## src/rtl/lsu_pkg.sv

```systemverilog
// -----------------------------------------------------------------------------
// lsu_pkg
// Shared definitions for the load/store sequencer:
//   - RV32 load/store funct3 encodings
//   - lsu_state_e : sequencer FSM states
//   - lsu_err_e   : response error codes driven on rsp_err
//   - size_code() : access width code taken from funct3[1:0]
// -----------------------------------------------------------------------------
package lsu_pkg;

  // Load encodings
  localparam logic [2:0] F3_LB  = 3'b000;
  localparam logic [2:0] F3_LH  = 3'b001;
  localparam logic [2:0] F3_LW  = 3'b010;
  localparam logic [2:0] F3_LBU = 3'b100;
  localparam logic [2:0] F3_LHU = 3'b101;

  // Store encodings
  localparam logic [2:0] F3_SB  = 3'b000;
  localparam logic [2:0] F3_SH  = 3'b001;
  localparam logic [2:0] F3_SW  = 3'b010;

  // Access width codes (funct3[1:0])
  localparam logic [1:0] SZ_BYTE = 2'b00;
  localparam logic [1:0] SZ_HALF = 2'b01;
  localparam logic [1:0] SZ_WORD = 2'b10;

  typedef enum logic [1:0] {
    IDLE = 2'd0,
    REQ  = 2'd1,
    WAIT = 2'd2,
    RESP = 2'd3
  } lsu_state_e;

  typedef enum logic [1:0] {
    OK       = 2'd0,
    MISALIGN = 2'd1,
    BUSERR   = 2'd2,
    TIMEOUT  = 2'd3
  } lsu_err_e;

  // Loads and stores share the width encoding in the low two funct3 bits.
  function automatic logic [1:0] size_code(input logic [2:0] funct3);
    return funct3[1:0];
  endfunction

endpackage

```

## src/rtl/lsu_ctrl_if.sv

```systemverilog
// -----------------------------------------------------------------------------
// lsu_ctrl_if
// Bundles the command, response and data-memory bus signals of lsu_ctrl.
//   slave  : view of the sequencer itself (takes commands, drives mem bus)
//   master : view of the environment (CPU execute stage + memory)
// Signals:
//   req_*  : command from execute stage (valid/ready handshake)
//   rsp_*  : one-cycle response pulse with data, tag and error code
//   busy   : pipeline stall while an access is outstanding
//   mem_*  : single-port data-memory bus (req/gnt, rvalid/rdata/err)
// -----------------------------------------------------------------------------
interface lsu_ctrl_if;

  logic        req_valid;
  logic        req_ready;
  logic        req_we;
  logic [2:0]  req_funct3;
  logic [31:0] req_addr;
  logic [31:0] req_wdata;
  logic [4:0]  req_rd;

  logic        rsp_valid;
  logic [31:0] rsp_data;
  logic [4:0]  rsp_rd;
  logic [1:0]  rsp_err;
  logic        busy;

  logic        mem_req;
  logic        mem_we;
  logic [31:0] mem_addr;
  logic [3:0]  mem_be;
  logic [31:0] mem_wdata;
  logic        mem_gnt;
  logic        mem_rvalid;
  logic [31:0] mem_rdata;
  logic        mem_err;

  modport slave (
    input  req_valid, req_we, req_funct3, req_addr, req_wdata, req_rd,
    output req_ready,
    output rsp_valid, rsp_data, rsp_rd, rsp_err, busy,
    output mem_req, mem_we, mem_addr, mem_be, mem_wdata,
    input  mem_gnt, mem_rvalid, mem_rdata, mem_err
  );

  modport master (
    output req_valid, req_we, req_funct3, req_addr, req_wdata, req_rd,
    input  req_ready,
    input  rsp_valid, rsp_data, rsp_rd, rsp_err, busy,
    input  mem_req, mem_we, mem_addr, mem_be, mem_wdata,
    output mem_gnt, mem_rvalid, mem_rdata, mem_err
  );

endinterface

```

## src/rtl/lsu_lane_align.sv

```systemverilog
// -----------------------------------------------------------------------------
// lsu_lane_align
// Purely combinational byte-lane logic for one access.
// Ports:
//   we_i       : 1=store, 0=load (selects the legal funct3 set)
//   funct3_i   : RV32 load/store funct3
//   off_i      : byte offset addr[1:0]
//   wdata_i    : right-justified store data
//   rdata_i    : raw memory read word
//   be_o       : byte enables for the access width at this offset
//   wdata_o    : store data replicated into every lane of its width
//   rdata_o    : read data shifted down to bit 0 and sign/zero extended
//   legal_o    : funct3 is a valid encoding for this direction
//   aligned_o  : offset is naturally aligned for the access width
// -----------------------------------------------------------------------------
module lsu_lane_align
  import lsu_pkg::*;
(
  input  logic        we_i,
  input  logic [2:0]  funct3_i,
  input  logic [1:0]  off_i,
  input  logic [31:0] wdata_i,
  input  logic [31:0] rdata_i,
  output logic [3:0]  be_o,
  output logic [31:0] wdata_o,
  output logic [31:0] rdata_o,
  output logic        legal_o,
  output logic        aligned_o
);

  logic [31:0] shifted;
  logic [1:0]  size;

  assign size    = size_code(funct3_i);
  assign shifted = rdata_i >> {off_i, 3'b000};

  always_comb begin
    if (we_i) begin
      legal_o = (funct3_i == F3_SB) || (funct3_i == F3_SH) || (funct3_i == F3_SW);
    end else begin
      legal_o = (funct3_i == F3_LB)  || (funct3_i == F3_LH)  || (funct3_i == F3_LW) ||
                (funct3_i == F3_LBU) || (funct3_i == F3_LHU);
    end
  end

  always_comb begin
    aligned_o = 1'b0;
    be_o      = 4'b0000;
    wdata_o   = wdata_i;
    case (size)
      SZ_BYTE: begin
        aligned_o = 1'b1;
        be_o      = 4'b0001 << off_i;
        wdata_o   = {4{wdata_i[7:0]}};
      end
      SZ_HALF: begin
        aligned_o = ~off_i[0];
        be_o      = 4'b0011 << off_i;
        wdata_o   = {2{wdata_i[15:0]}};
      end
      SZ_WORD: begin
        aligned_o = (off_i == 2'b00);
        be_o      = 4'b1111;
        wdata_o   = wdata_i;
      end
      default: begin
        aligned_o = 1'b0;
        be_o      = 4'b0000;
        wdata_o   = wdata_i;
      end
    endcase
  end

  always_comb begin
    rdata_o = 32'h0;
    case (funct3_i)
      F3_LB:   rdata_o = {{24{shifted[7]}},  shifted[7:0]};
      F3_LH:   rdata_o = {{16{shifted[15]}}, shifted[15:0]};
      F3_LW:   rdata_o = shifted;
      F3_LBU:  rdata_o = {24'h0, shifted[7:0]};
      F3_LHU:  rdata_o = {16'h0, shifted[15:0]};
      default: rdata_o = 32'h0;
    endcase
  end

endmodule

```

## src/rtl/lsu_ctrl.sv

```systemverilog
// -----------------------------------------------------------------------------
// lsu_ctrl
// Load/store sequencer between the execute stage and the data-memory bus.
// Accepts one command at a time, checks legality/alignment, runs the
// req/gnt/rvalid handshake and returns exactly one response per command.
// Parameters:
//   TIMEOUT_CYC : cycles spent in REQ+WAIT before the access is aborted
//                 with a timeout response; 0 disables the timeout
//   CNT_W       : timeout counter width (TIMEOUT_CYC < 2**CNT_W)
// Ports:
//   clk   : rising-edge clock
//   rst_n : asynchronous active-low reset; abandons any access in flight
//   bus   : lsu_ctrl_if.slave (command, response and memory bus signals)
// -----------------------------------------------------------------------------
module lsu_ctrl
  import lsu_pkg::*;
#(
  parameter int unsigned TIMEOUT_CYC = 255,
  parameter int unsigned CNT_W       = 8
) (
  input  logic       clk,
  input  logic       rst_n,
  lsu_ctrl_if.slave  bus
);

  localparam logic [CNT_W-1:0] CNT_LAST = CNT_W'(TIMEOUT_CYC - 1);

  lsu_state_e        state_q,  state_d;
  lsu_err_e          err_q,    err_d;
  logic [CNT_W-1:0]  cnt_q,    cnt_d;
  logic              we_q,     we_d;
  logic [2:0]        funct3_q, funct3_d;
  logic [31:0]       addr_q,   addr_d;
  logic [31:0]       wdata_q,  wdata_d;
  logic [4:0]        rd_q,     rd_d;
  logic [31:0]       rsp_data_q, rsp_data_d;

  logic              in_idle;
  logic              in_req;
  logic              timeout_hit;

  // Lane logic inputs: the live command while idle (for the accept-time
  // legality check), the captured command for the rest of the access.
  logic              al_we;
  logic [2:0]        al_funct3;
  logic [1:0]        al_off;
  logic [31:0]       al_wdata;
  logic [3:0]        al_be;
  logic [31:0]       al_wlanes;
  logic [31:0]       al_rdata;
  logic              al_legal;
  logic              al_aligned;

  assign in_idle = (state_q == IDLE);
  assign in_req  = (state_q == REQ);

  assign al_we     = in_idle ? bus.req_we        : we_q;
  assign al_funct3 = in_idle ? bus.req_funct3    : funct3_q;
  assign al_off    = in_idle ? bus.req_addr[1:0] : addr_q[1:0];
  assign al_wdata  = in_idle ? bus.req_wdata     : wdata_q;

  lsu_lane_align u_align (
    .we_i      (al_we),
    .funct3_i  (al_funct3),
    .off_i     (al_off),
    .wdata_i   (al_wdata),
    .rdata_i   (bus.mem_rdata),
    .be_o      (al_be),
    .wdata_o   (al_wlanes),
    .rdata_o   (al_rdata),
    .legal_o   (al_legal),
    .aligned_o (al_aligned)
  );

  // Counter counts REQ+WAIT cycles together; it is not cleared on gnt.
  assign timeout_hit = (TIMEOUT_CYC != 0) && (cnt_q == CNT_LAST);

  always_ff @(posedge clk or negedge rst_n) begin
    if (!rst_n) begin
      state_q    <= IDLE;
      err_q      <= OK;
      cnt_q      <= '0;
      we_q       <= 1'b0;
      funct3_q   <= 3'b000;
      addr_q     <= 32'h0;
      wdata_q    <= 32'h0;
      rd_q       <= 5'd0;
      rsp_data_q <= 32'h0;
    end else begin
      state_q    <= state_d;
      err_q      <= err_d;
      cnt_q      <= cnt_d;
      we_q       <= we_d;
      funct3_q   <= funct3_d;
      addr_q     <= addr_d;
      wdata_q    <= wdata_d;
      rd_q       <= rd_d;
      rsp_data_q <= rsp_data_d;
    end
  end

  always_comb begin
    state_d    = state_q;
    err_d      = err_q;
    cnt_d      = cnt_q;
    we_d       = we_q;
    funct3_d   = funct3_q;
    addr_d     = addr_q;
    wdata_d    = wdata_q;
    rd_d       = rd_q;
    rsp_data_d = rsp_data_q;

    case (state_q)
      IDLE: begin
        if (bus.req_valid) begin
          we_d       = bus.req_we;
          funct3_d   = bus.req_funct3;
          addr_d     = bus.req_addr;
          wdata_d    = bus.req_wdata;
          rd_d       = bus.req_rd;
          rsp_data_d = 32'h0;
          err_d      = OK;
          cnt_d      = '0;
          if (al_legal && al_aligned) begin
            state_d = REQ;
          end else begin
            state_d = RESP;
            err_d   = MISALIGN;
          end
        end
      end
      REQ: begin
        cnt_d = cnt_q + 1'b1;
        // A grant in the expiry cycle still wins over the timeout.
        if (bus.mem_gnt) begin
          state_d = WAIT;
        end else if (timeout_hit) begin
          state_d = RESP;
          err_d   = TIMEOUT;
        end
      end
      WAIT: begin
        cnt_d = cnt_q + 1'b1;
        if (bus.mem_rvalid) begin
          state_d = RESP;
          if (bus.mem_err) begin
            err_d      = BUSERR;
            rsp_data_d = 32'h0;
          end else begin
            err_d      = OK;
            rsp_data_d = we_q ? 32'h0 : al_rdata;
          end
        end else if (timeout_hit) begin
          state_d = RESP;
          err_d   = TIMEOUT;
        end
      end
      RESP: begin
        state_d = IDLE;
      end
      default: begin
        state_d = IDLE;
      end
    endcase
  end

  assign bus.req_ready = in_idle;
  assign bus.busy      = ~in_idle;
  assign bus.rsp_valid = (state_q == RESP);
  assign bus.rsp_data  = rsp_data_q;
  assign bus.rsp_rd    = rd_q;
  assign bus.rsp_err   = err_q;

  // Bus outputs are qualified by REQ so they read as zero whenever no
  // request is on the bus, including immediately on reset.
  assign bus.mem_req   = in_req;
  assign bus.mem_we    = in_req & we_q;
  assign bus.mem_addr  = in_req ? {addr_q[31:2], 2'b00} : 32'h0;
  assign bus.mem_be    = in_req ? al_be : 4'b0000;
  assign bus.mem_wdata = in_req ? al_wlanes : 32'h0;

endmodule

```

## src/flat_wrapper.sv

```systemverilog
// flat-port wrapper written by rule: the top's interface ports become plain ports
module lsu_ctrl_flat import lsu_pkg::*;
#(
  parameter int unsigned TIMEOUT_CYC = 255,
  parameter int unsigned CNT_W       = 8
)
  (clk, rst_n, bus_req_valid, bus_req_we, bus_req_funct3, bus_req_addr, bus_req_wdata, bus_req_rd, bus_req_ready, bus_rsp_valid, bus_rsp_data, bus_rsp_rd, bus_rsp_err, bus_busy, bus_mem_req, bus_mem_we, bus_mem_addr, bus_mem_be, bus_mem_wdata, bus_mem_gnt, bus_mem_rvalid, bus_mem_rdata, bus_mem_err);
  lsu_ctrl_if bus_i ();
  input  logic clk;
  input  logic rst_n;
  input wire logic [$bits(bus_i.req_valid)-1:0] bus_req_valid;
  input wire logic [$bits(bus_i.req_we)-1:0] bus_req_we;
  input wire logic [$bits(bus_i.req_funct3)-1:0] bus_req_funct3;
  input wire logic [$bits(bus_i.req_addr)-1:0] bus_req_addr;
  input wire logic [$bits(bus_i.req_wdata)-1:0] bus_req_wdata;
  input wire logic [$bits(bus_i.req_rd)-1:0] bus_req_rd;
  output wire logic [$bits(bus_i.req_ready)-1:0] bus_req_ready;
  output wire logic [$bits(bus_i.rsp_valid)-1:0] bus_rsp_valid;
  output wire logic [$bits(bus_i.rsp_data)-1:0] bus_rsp_data;
  output wire logic [$bits(bus_i.rsp_rd)-1:0] bus_rsp_rd;
  output wire logic [$bits(bus_i.rsp_err)-1:0] bus_rsp_err;
  output wire logic [$bits(bus_i.busy)-1:0] bus_busy;
  output wire logic [$bits(bus_i.mem_req)-1:0] bus_mem_req;
  output wire logic [$bits(bus_i.mem_we)-1:0] bus_mem_we;
  output wire logic [$bits(bus_i.mem_addr)-1:0] bus_mem_addr;
  output wire logic [$bits(bus_i.mem_be)-1:0] bus_mem_be;
  output wire logic [$bits(bus_i.mem_wdata)-1:0] bus_mem_wdata;
  input wire logic [$bits(bus_i.mem_gnt)-1:0] bus_mem_gnt;
  input wire logic [$bits(bus_i.mem_rvalid)-1:0] bus_mem_rvalid;
  input wire logic [$bits(bus_i.mem_rdata)-1:0] bus_mem_rdata;
  input wire logic [$bits(bus_i.mem_err)-1:0] bus_mem_err;
  assign bus_i.req_valid = bus_req_valid;
  assign bus_i.req_we = bus_req_we;
  assign bus_i.req_funct3 = bus_req_funct3;
  assign bus_i.req_addr = bus_req_addr;
  assign bus_i.req_wdata = bus_req_wdata;
  assign bus_i.req_rd = bus_req_rd;
  assign bus_req_ready = bus_i.req_ready;
  assign bus_rsp_valid = bus_i.rsp_valid;
  assign bus_rsp_data = bus_i.rsp_data;
  assign bus_rsp_rd = bus_i.rsp_rd;
  assign bus_rsp_err = bus_i.rsp_err;
  assign bus_busy = bus_i.busy;
  assign bus_mem_req = bus_i.mem_req;
  assign bus_mem_we = bus_i.mem_we;
  assign bus_mem_addr = bus_i.mem_addr;
  assign bus_mem_be = bus_i.mem_be;
  assign bus_mem_wdata = bus_i.mem_wdata;
  assign bus_i.mem_gnt = bus_mem_gnt;
  assign bus_i.mem_rvalid = bus_mem_rvalid;
  assign bus_i.mem_rdata = bus_mem_rdata;
  assign bus_i.mem_err = bus_mem_err;
  lsu_ctrl #(.TIMEOUT_CYC(TIMEOUT_CYC), .CNT_W(CNT_W)) u_core (.clk(clk), .rst_n(rst_n), .bus(bus_i));
endmodule
```

## config.mk

```make
export PLATFORM = ihp-sg13g2
export DESIGN_NAME = lsu_ctrl_flat
export DESIGN_NICKNAME = d
export VERILOG_FILES = /design/src/rtl/lsu_pkg.sv /design/src/rtl/lsu_ctrl_if.sv /design/src/rtl/lsu_lane_align.sv /design/src/rtl/lsu_ctrl.sv /design/src/flat_wrapper.sv
export SDC_FILE = /design/constraint.sdc
export NUM_CORES = 1
export LEC_CHECK = 0
export ABC_AREA = 1
export ABC_CLOCK_PERIOD_IN_PS = 1800
export BUFFER_PORTS_ARGS = -buffer_cell sg13g2_buf_2
export CAP_MARGIN = 20
export CORE_MARGIN = 20
export CORE_UTILIZATION = 50
export DETAILED_ROUTE_END_ITERATION = 8
export PLACE_DENSITY = 0.78
export SLEW_MARGIN = 20
export SYNTH_ARGS = -nofsm -noshare
export SYNTH_HDL_FRONTEND = slang
export SYNTH_SLANG_ARGS = --single-unit
```

## constraint.sdc

```tcl
create_clock -name clk -period 1.8 [get_ports clk]
set_input_delay 0.36 -clock clk [delete_from_list [all_inputs] [get_ports clk]]
set_output_delay 0.36 -clock clk [all_outputs]
set_load 0.02 [all_outputs]
```

==> results of run 1 <==
## layer usage
| layer | part of all wire, % | up-vias | track usage [%] | wire length [um] |
|---|---|---|---|---|
| Metal1 | - | 3607 | - | - |
| Metal3 | 44 | 293 | 17.8 | 15100 |
| Metal4 | 5.5 | 0 | 0.104 | 1900 |
| Metal2 | 51 | 3289 | 27.8 | 17600 |
| Metal5 | 0 | - | 0 | 0 |
## logic make-up after synthesis
group / synth area share (%)
buf+inv: 8.41
flops: 47.5
compound gates: 14.1
other cells: 0.0602
mux: 5.26
simple gates: 24.7
## stage by stage
step / power, mW / TNS (ns) / util [%] / cells
floorplan: 8.78 / 0 / - / 862
global placement: 10.4 / 0 / 61.0 / 1124
detailed placement: 10.5 / -0.156 / 61.0 / 1124
CTS: 14.8 / -0.683 / 69.6 / 1204
global route: 16.5 / -4.01 / 72.8 / 1235
finish: 15.8 / -1.90 / 72.8 / 1235
## synthesized netlist by cell type (all sizes together)
library cell  instances  area, sq um
tielo                 1         7.26
nand3                29          263
inv                  81          459
nor3                 10         98.0
a21oi                77          704
nor2b                31          281
nor4                  1         10.9
a221oi                4         58.1
nor2                 72          537
dfrbpq              117         5730
a22oi                12          130
nand2b                9         81.6
nand2               234         1710
o21ai                89          807
buf                  59          555
mux2                 35          635
## power groups by stage
stage                     logic [mW]  registers, mW  clock network (mW)
final                           6.83           5.25                3.72
after global routing            7.33           5.32                3.89
after CTS                       5.80           5.24                3.73
after detailed placement        5.27           5.26                   0
after global placement          5.17           5.23                   0
after floorplan                 3.53           5.25                   0
## worst paths after layout
kind,slack [ns],from,end
max in group asynchronous,1.07,rst_n,u_core.addr_q[31]$_DFFE_PN0P_
worst max register to register,0.08,u_core.state_q[1]$_DFFE_PN0P_,u_core.bus.rsp_data[8]$_DFFE_PN0P_
worst min-delay path,0.17,bus_req_wdata[4],u_core.wdata_q[4]$_DFFE_PN0P_
worst max-delay path,-0.14,u_core.state_q[1]$_DFFE_PN0P_,bus_mem_wdata[10]
min in group asynchronous,0.23,rst_n,u_core.wdata_q[4]$_DFFE_PN0P_
worst min register to register,0.29,u_core.bus.rsp_data[28]$_DFFE_PN0P_,u_core.bus.rsp_data[28]$_DFFE_PN0P_
## layout make-up
type | instances | share of cell area (%)
flip-flops and latches | 117 | 33.6
multi-input cells | 603 | 32.7
repair buffers | 372 | 21.6
clock buffers | 49 | 8.81
inverters | 81 | 2.80
clock inverters | 11 | 0.351
tie cells | 2 | 0.0850
## registers in the layout, indices dropped and copies added, names as in the netlist
register             flops
u_core.addr_q           32
u_core.bus.rsp_data     32
u_core.wdata_q          32
u_core.cnt_q             8
u_core.bus.rsp_rd        5
u_core.funct3_q          3
u_core.bus.rsp_err       2
u_core.state_q           2
u_core.we_q              1
## critical path: stages, from the launching register on
cell and delay (ns):
dfrbpq_2 0.20, nor2_2 0.12, buf_1 0.11, nand2_2 0.05, o21ai_1 0.07, buf_2 0.14
nand2_2 0.11, buf_8 0.13, nand2_1 0.07, a21oi_1 0.10, buf_2 0.12
## what timing repair did
item / CTS / global route
resized for setup: 62 / 88
pin swaps: 11 / 29
setup buffers: 21 / 33
setup endpoints to repair: 60 / 76
==> results_dict.tcl, run 1 <==
set metrics [dict create \
    cts_tree "done" \
    power.share.sequential_pct 33.2 \
    place_area_sq_mm 0.0143 \
    synth_warnings 1 \
    grt_util_all_layers_pct 11.2 \
    finalWirelength_mm 34.5 \
    hold_viol 0 \
    setup_viol 28 \
    grt_pass1_vias 6844 \
    cts_sinks 117 \
    holdWs_ns 0.172 \
    n_antenna_cell 0 \
    port_buffers 220 \
    path_clk_slew_ns 0.03 \
    routed-via-count 7189 \
    drc_errors 0 \
    seq_area_sq_mm 0.00574 \
    drv_slew 0 \
    fin_nets 1337 \
    postCtsHoldBufs 0 \
    grt_pass1_wl_mm 48.4 \
    std_cell_rows 40 \
    worstMarginPinSlew_ns 0.391 \
    die_x_um 195 \
    ys_seq_elements 117 \
    hp-class "input pin to register" \
    power_density_mw_per_mm2 925 \
    via_per_inst 5.82 \
    swShare_pct 33.8 \
    ant_nets 0 \
    synthesis.instances 861 \
    comb_power_share_pct 43.2 \
    drv_fanout 1 \
    grt-ovfl-total 0 \
    rsz0062_at_grt "yes" \
    start_kind "register" \
    layout-drive-gt1-share_pct 32.8 \
    start_util_pct 51.5 \
    layout_common_cells "231 x buf_2, 206 x nand2_1, 115 x dfrbpq_1" \
    p_sw_mw 5.34 \
    period_minus_slack_ns 1.94 \
    period_share_pct 108 \
    dp_hpwl_mm 24.8 \
    reg2regPathDepth 15 \
    drv_cap 0 \
    place_ws_ns -0.0252 \
    cp_max_fo 7 \
    max_freq_mhz 516 \
    stdcell_area_sq_mm 0.0171 \
    drtIter0Drc 462 \
    ys_types 25 \
    multiInputGateArea_sq_mm 0.00559 \
    cellLeakagePower_nw 550 \
    crit_type "register to output pin" \
    holdPathStages 3 \
    die_area_sq_mm 0.0382 \
    netlist_area_sq_mm 0.0121 \
    slew_headroom_pct 84.4 \
    die_y_um 195 \
    tapCellCount 0 \
    ir_drop_uv 17100 \
    gp_congestion 0.628 \
    ios 223 \
    core_sq_mm 0.0234 \
    antenna_found_initial 0 \
    fin_ws_ns -0.139 \
    violations "fanout limit, setup timing" \
    fillers 1055 \
    area.growth.synth_to_final_pct 41.5 \
    crit_required_ns 1.44 \
    arrival_ns 1.58 \
    p_int_mw 10.5 \
    status "finished with violations" \
    clockRootBuffer "buf_8" \
    synth_area_per_cell_sq_um 14.0 \
    cts_made_buffers 49 \
    grt_max_degree 17 \
    clk_path_buf_depth 3 \
    final_common_cell "buf_2" \
    dr.pass1.iters 4 \
    skew_ns 0.00634 \
    seq_area_frac_synth_pct 47.5 \
    insertion_delay_ns 0.37 \
    crit_path_end_kind "output pin" \
    htreeDepth 5 \
    p_clk_share_pct 23.6 \
    detail_route.wl_per_cell_um 28.0 \
]
No activity file was read; power rests on OpenSTA's default activity.
==> run 2: changes to the inputs <==
==> constraint.sdc (replaced) <==
create_clock -name clk -period 1.8 [get_ports clk]
set_input_delay 0.36 -clock clk [delete_from_list [all_inputs] [get_ports clk]]
set_output_delay 0.36 -clock clk [all_outputs]
set_load 0.01 [all_outputs]
==> run 2 against run 1 <==
Net effect: the run still ends with fanout limit, setup timing unresolved; die area did not move; sequential cell count is the same; clock power is essentially flat; sequential share of layout area up 0.33 points; power decreased by 4.0%; utilization decreased by 0.70 points; critical endpoint is now bus_mem_wdata[27].
==> results_dict.tcl, run 2 (synthesis results as in run 1) <==
set metrics [dict create \
    status "finished with violations" \
    violations "fanout limit, setup timing" \
    std_cell_rows 40 \
    crit_path_end_kind "output pin" \
    finalWirelength_mm 32.6 \
    cp_top_family "buffers and inverters" \
    cts_sinks 117 \
    slew_headroom_pct 85.0 \
    drtIter0Drc 403 \
    ir_drop_uv 13200 \
    period_minus_slack_ns 1.90 \
    cts_made_buffers 49 \
    layout-drive-gt1-share_pct 32.2 \
    core_sq_mm 0.0234 \
    cts_tree "done" \
    period_share_pct 105 \
    crit_buf_inv 5 \
    power_mw 15.2 \
    area.growth.synth_to_final_pct 40.2 \
    fin_ws_ns -0.0989 \
    place_ws_ns 0.0583 \
    drc_errors 0 \
    drv_cap 0 \
    cp_num_cells 10 \
    via_per_inst 5.72 \
    final_common_cell "buf_2" \
    cp_cell_sequence "nor2_2, buf_2, buf_8, buf_8, buf_4, nor2_1, a21oi_2, a221oi_1, nor2_1, buf_2" \
    grt_util_all_layers_pct 11.1 \
    final_util_pct 72.1 \
    dr.pass1.iters 4 \
    drv_fanout 1 \
    worstMarginPinSlew_ns 0.375 \
    clockRootBuffer "buf_8" \
    gp_congestion 0.622 \
    fin_nets 1340 \
    port_buffers 220 \
    die_y_um 195 \
    grt_pass1_wl_mm 48.3 \
    layout_common_cells "244 x buf_2, 209 x nand2_1, 115 x dfrbpq_1" \
    arrival_ns 1.54 \
    rsz0062_at_grt "yes" \
    die_area_sq_mm 0.0382 \
    max_freq_mhz 527 \
    insertion_delay_ns 0.37 \
    n_antenna_cell 0 \
    fin_cells 1238 \
    numPlacedInstances 1125 \
    holdPathStages 3 \
    dp_hpwl_mm 24.5 \
    rrSetupSlack_ns 0.10 \
    path_clk_slew_ns 0.02 \
    crit_type "register to output pin" \
    grt_max_degree 17 \
    crit_required_ns 1.44 \
    grt_pass1_vias 6907 \
    setup_viol 24 \
    ant_nets 0 \
    timing.rr.end "u_core.bus.rsp_data[18]$_DFFE_PN0P_" \
    start_util_pct 51.5 \
    hold_viol 0 \
    slowest_delay_ns 0.19 \
    power_density_mw_per_mm2 897 \
    r2r-start "u_core.state_q[1]$_DFFE_PN0P_" \
    cp_slowest_cell "dfrbpq_2" \
    ios 223 \
    cp_max_fo 8 \
    start_kind "register" \
    hp-class "input pin to register" \
    cellLeakagePower_nw 548 \
    die_x_um 195 \
    grt-ovfl-total 0 \
    min_to "u_core.funct3_q[2]$_DFFE_PN0P_" \
    htreeDepth 5 \
    clk_path_buf_depth 3 \
    drv_slew 0 \
    routed-via-count 7080 \
    detail_route.wl_per_cell_um 26.3 \
    antenna_found_initial 0 \
    tapCellCount 0 \
    skew_ns 0.0105 \
    reg2regPathDepth 16 \
    worstHoldStart "bus_req_funct3[2]" \
    setup_tns_ns -1.30 \
]
==> run 2: cell count changes in the layout (fill, tap and decap cells not counted), sizes merged <==
| cell | change |
|---|---|
| buf | +3 |
==> run 2: report_power, final <==
| part | internal, mW | switching (mW) | total (mW) |
|---|---|---|---|
| combinational | 2.75 | 3.46 | 6.21 |
| clock | 2.65 | 1.07 | 3.72 |
| sequential | 4.91 | 0.339 | 5.25 |
| total | 10.3 | 4.87 | 15.2 |
==> run 2: how the worst max path moves through the flow <==
| stage | to | start |
|---|---|---|
| after floorplan | bus_mem_wdata[27] | u_core.state_q[0]$_DFFE_PN0P_ |
| after global placement | bus_mem_wdata[27] | u_core.state_q[0]$_DFFE_PN0P_ |
| after detailed placement | bus_mem_wdata[27] | u_core.state_q[0]$_DFFE_PN0P_ |
| after CTS | bus_mem_wdata[27] | u_core.state_q[0]$_DFFE_PN0P_ |
| after global routing | bus_mem_wdata[27] | u_core.state_q[1]$_DFFE_PN0P_ |
| final | bus_mem_wdata[27] | u_core.state_q[1]$_DFFE_PN0P_ |
==> run 2: per-layer routing <==
layer,share of wire [%],vias up,track usage (%),wire length (um)
Metal2,51,3228,27.1,16500
Metal3,45,235,17.7,14600
Metal4,4.5,0,0.626,1450
Metal5,0,-,0,0
Metal1,-,3617,-,-
==> run 2: cell type report <==
class | instances | area [sq um]
Clock inverter | 11 | 59.9
Fill cell | 1097 | 6530
Timing Repair Buffer | 375 | 3570
Inverter | 81 | 475
Tie cell | 2 | 14.5
Multi-Input combinational cell | 603 | 5550
Sequential cell | 117 | 5740
Clock buffer | 49 | 1500
==> run 2: what timing repair did <==
action                                  4_1_cts  5_1_grt
setup buffers                                35       21
resized for setup                            85       35
endpoints found under the setup margin       31       71
hold buffers                                  0        0
pin swaps                                    24       19
cloned                                        0        0
==> run 2: tightest hold or removal path: stages <==
cell and delay, ns:
buf_2 0.06, nand2_1 0.04, o21ai_1 0.04
==> run 2: stage by stage <==
| step | instance area [sq um] | hold slack [ns] |
|---|---|---|
| 2_1_floorplan | 12100 | 0.265 |
| 3_3_place_gp | 14300 | 0.277 |
| 3_5_place_dp | 14300 | 0.281 |
| 4_1_cts | 16600 | 0.127 |
| 5_1_grt | 16900 | 0.138 |
| 6_report | 16900 | 0.163 |
==> run 3: changes to the inputs <==
- CTS_BUF_LIST: not set -> sg13g2_buf_8
==> run 3 against run 2 <==
Net effect: utilization down 3.4 points; die area is the same; sequential power barely moved; design area fell by 4.7%; final cell count is 1.9% lower; the flow still finishes with violations (fanout limit, setup timing); clock-buffer cell count unchanged; critical path type unchanged; highest routed layer unchanged.
==> results_dict.tcl, run 3 (synthesis results as in run 1) <==
set metrics [dict create \
    grt_pass1_wl_mm 46.8 \
    layout_common_cells "240 x buf_2, 220 x nand2_1, 115 x dfrbpq_1" \
    port_buffers 220 \
    cellLeakagePower_nw 572 \
    ios 223 \
    p_sw_mw 4.54 \
    postCtsHoldBufs 0 \
    period_minus_slack_ns 1.84 \
    cp_slowest_cell "dfrbpq_2" \
    grt_pass1_vias 6725 \
    path_clk_slew_ns 0.03 \
    crit_required_ns 1.44 \
    use_metal3_pct 17.4 \
    setup_tns_ns -0.0510 \
    antenna_found_initial 0 \
    cp_cell_sequence "nor2_2, buf_8, nand2_2, o21ai_1, buf_2, buf_8, nand2_2, nor2_2, a221oi_1, nor2_1, buf_2" \
    ant_nets 0 \
    layout-drive-gt1-share_pct 29.5 \
    swShare_pct 32.7 \
    fin_nets 1317 \
    worstMarginPinSlew_ns 0.382 \
    period_share_pct 102 \
    drv_cap 0 \
    clockRootBuffer "buf_8" \
    skew_ns 0.00727 \
    crit_buf_inv 4 \
    slew_headroom_pct 84.8 \
    grtUsagemetal4_pct 0.128 \
    detail_route.wl_per_cell_um 25.8 \
    p_clk_share_pct 21.2 \
    crit_path_end_kind "output pin" \
    htreeDepth 5 \
    slowest_delay_ns 0.20 \
    area.growth.synth_to_final_pct 33.6 \
    place_area_sq_mm 0.0143 \
    stdcell_area_sq_mm 0.0161 \
    drtIter0Drc 324 \
    busiest_layer "Metal2" \
    gp_congestion 0.622 \
    grtUsagemetal2_pct 26.4 \
    hold_viol 0 \
    power.share.sequential_pct 37.8 \
    cp_top_family "buffers and inverters" \
    cts_sinks 117 \
    die_y_um 195 \
    ir_drop_uv 12700 \
    cp_max_fo 7 \
    insertion_delay_ns 0.31 \
    finalWirelength_mm 31.4 \
    final_common_cell "buf_2" \
    setup_viol 3 \
    n_antenna_cell 0 \
    drv_fanout 1 \
    dp_hpwl_mm 24.5 \
    start_kind "register" \
    violations "fanout limit, setup timing" \
    cts_made_buffers 49 \
    core_sq_mm 0.0234 \
    tapCellCount 0 \
    p_int_mw 9.36 \
    start_util_pct 51.5 \
    drv_slew 0 \
    die_x_um 195 \
    rsz0062_at_grt "yes" \
    grt_util_all_layers_pct 10.7 \
    max_freq_mhz 545 \
    crit_type "register to output pin" \
    via_per_inst 5.60 \
    drc_errors 0 \
    die_area_sq_mm 0.0382 \
    arrival_ns 1.48 \
    hp-class "input pin to register" \
    status "finished with violations" \
    cts_tree "done" \
    power_density_mw_per_mm2 862 \
    dr.pass1.iters 4 \
    grt_max_degree 17 \
    fin_ws_ns -0.0363 \
    clk_path_buf_depth 3 \
    comb_power_share_pct 41.0 \
    place_ws_ns 0.0583 \
    routed-via-count 6804 \
    std_cell_rows 40 \
    grt-ovfl-total 0 \
]
run 3: changes by cell type in the layout (fill, tap and decap cells not counted), sizes merged:
cell | previous run | this run
buf | 424 | 401
run 3: worst min-delay path, cell delays in order:
cell and delay (ns):
buf_2 0.06, nand2_1 0.04, o21ai_1 0.04
run 3: routing by layer:
layer   wire (um)  vias to the layer above
Metal5          0                        -
Metal2      15900                     3070
Metal3      14400                      174
Metal4       1070                        0
Metal1          -                     3560
run 3: repair_timing:
item,in CTS,in global routing
setup endpoints to repair,28,48
pin swaps,8,10
setup buffers,21,12
gates resized for setup,31,46
run 3: path summary, 6_finish.rpt:
| check | slack, ns | from | cells past startpoint | to |
|---|---|---|---|---|
| setup / recovery | -0.04 | u_core.state_q[0]$_DFFE_PN0P_ | 11 | bus_mem_wdata[24] |
| hold / removal | 0.22 | bus_req_wdata[5] | 3 | u_core.wdata_q[5]$_DFFE_PN0P_ |
| setup reg to reg | 0.14 | u_core.state_q[0]$_DFFE_PN0P_ | 13 | u_core.bus.rsp_data[18]$_DFFE_PN0P_ |
| hold reg to reg | 0.29 | u_core.bus.rsp_data[6]$_DFFE_PN0P_ | 2 | u_core.bus.rsp_data[6]$_DFFE_PN0P_ |
| max in group asynchronous | 0.96 | rst_n | 3 | u_core.wdata_q[18]$_DFFE_PN0P_ |
| min in group asynchronous | 0.43 | rst_n | 2 | u_core.addr_q[26]$_DFFE_PN0P_ |
run 3: per-stage QoR:
step | cells | total power, mW | hold slack, ns | util (%)
global route | 1215 | 14.7 | 0.203 | 68.8
detailed placement | 1125 | 10.2 | 0.281 | 61.1
finish | 1215 | 13.9 | 0.224 | 68.8
CTS | 1206 | 13.5 | 0.193 | 67.5
global placement | 1125 | 10.1 | 0.277 | 61.1
floorplan | 862 | 8.47 | 0.265 | -
run 3: power groups by stage:
stage          Clock [mW]  Combinational [mW]  Sequential [mW]
6_report             2.95                5.70             5.25
5_1_grt              3.12                6.23             5.32
4_1_cts              2.97                5.25             5.25
3_5_place_dp            0                4.95             5.26
3_3_place_gp            0                4.86             5.24
2_1_floorplan           0                3.29             5.18
run 3: area by class of cell:
type	instances	area [sq um]
Tie cell	2	14.5
Multi-Input combinational cell	603	5450
Clock inverter	11	59.9
Sequential cell	117	5740
Clock buffer	49	1160
Inverter	81	470
Fill cell	1188	7320
Timing Repair Buffer	352	3240
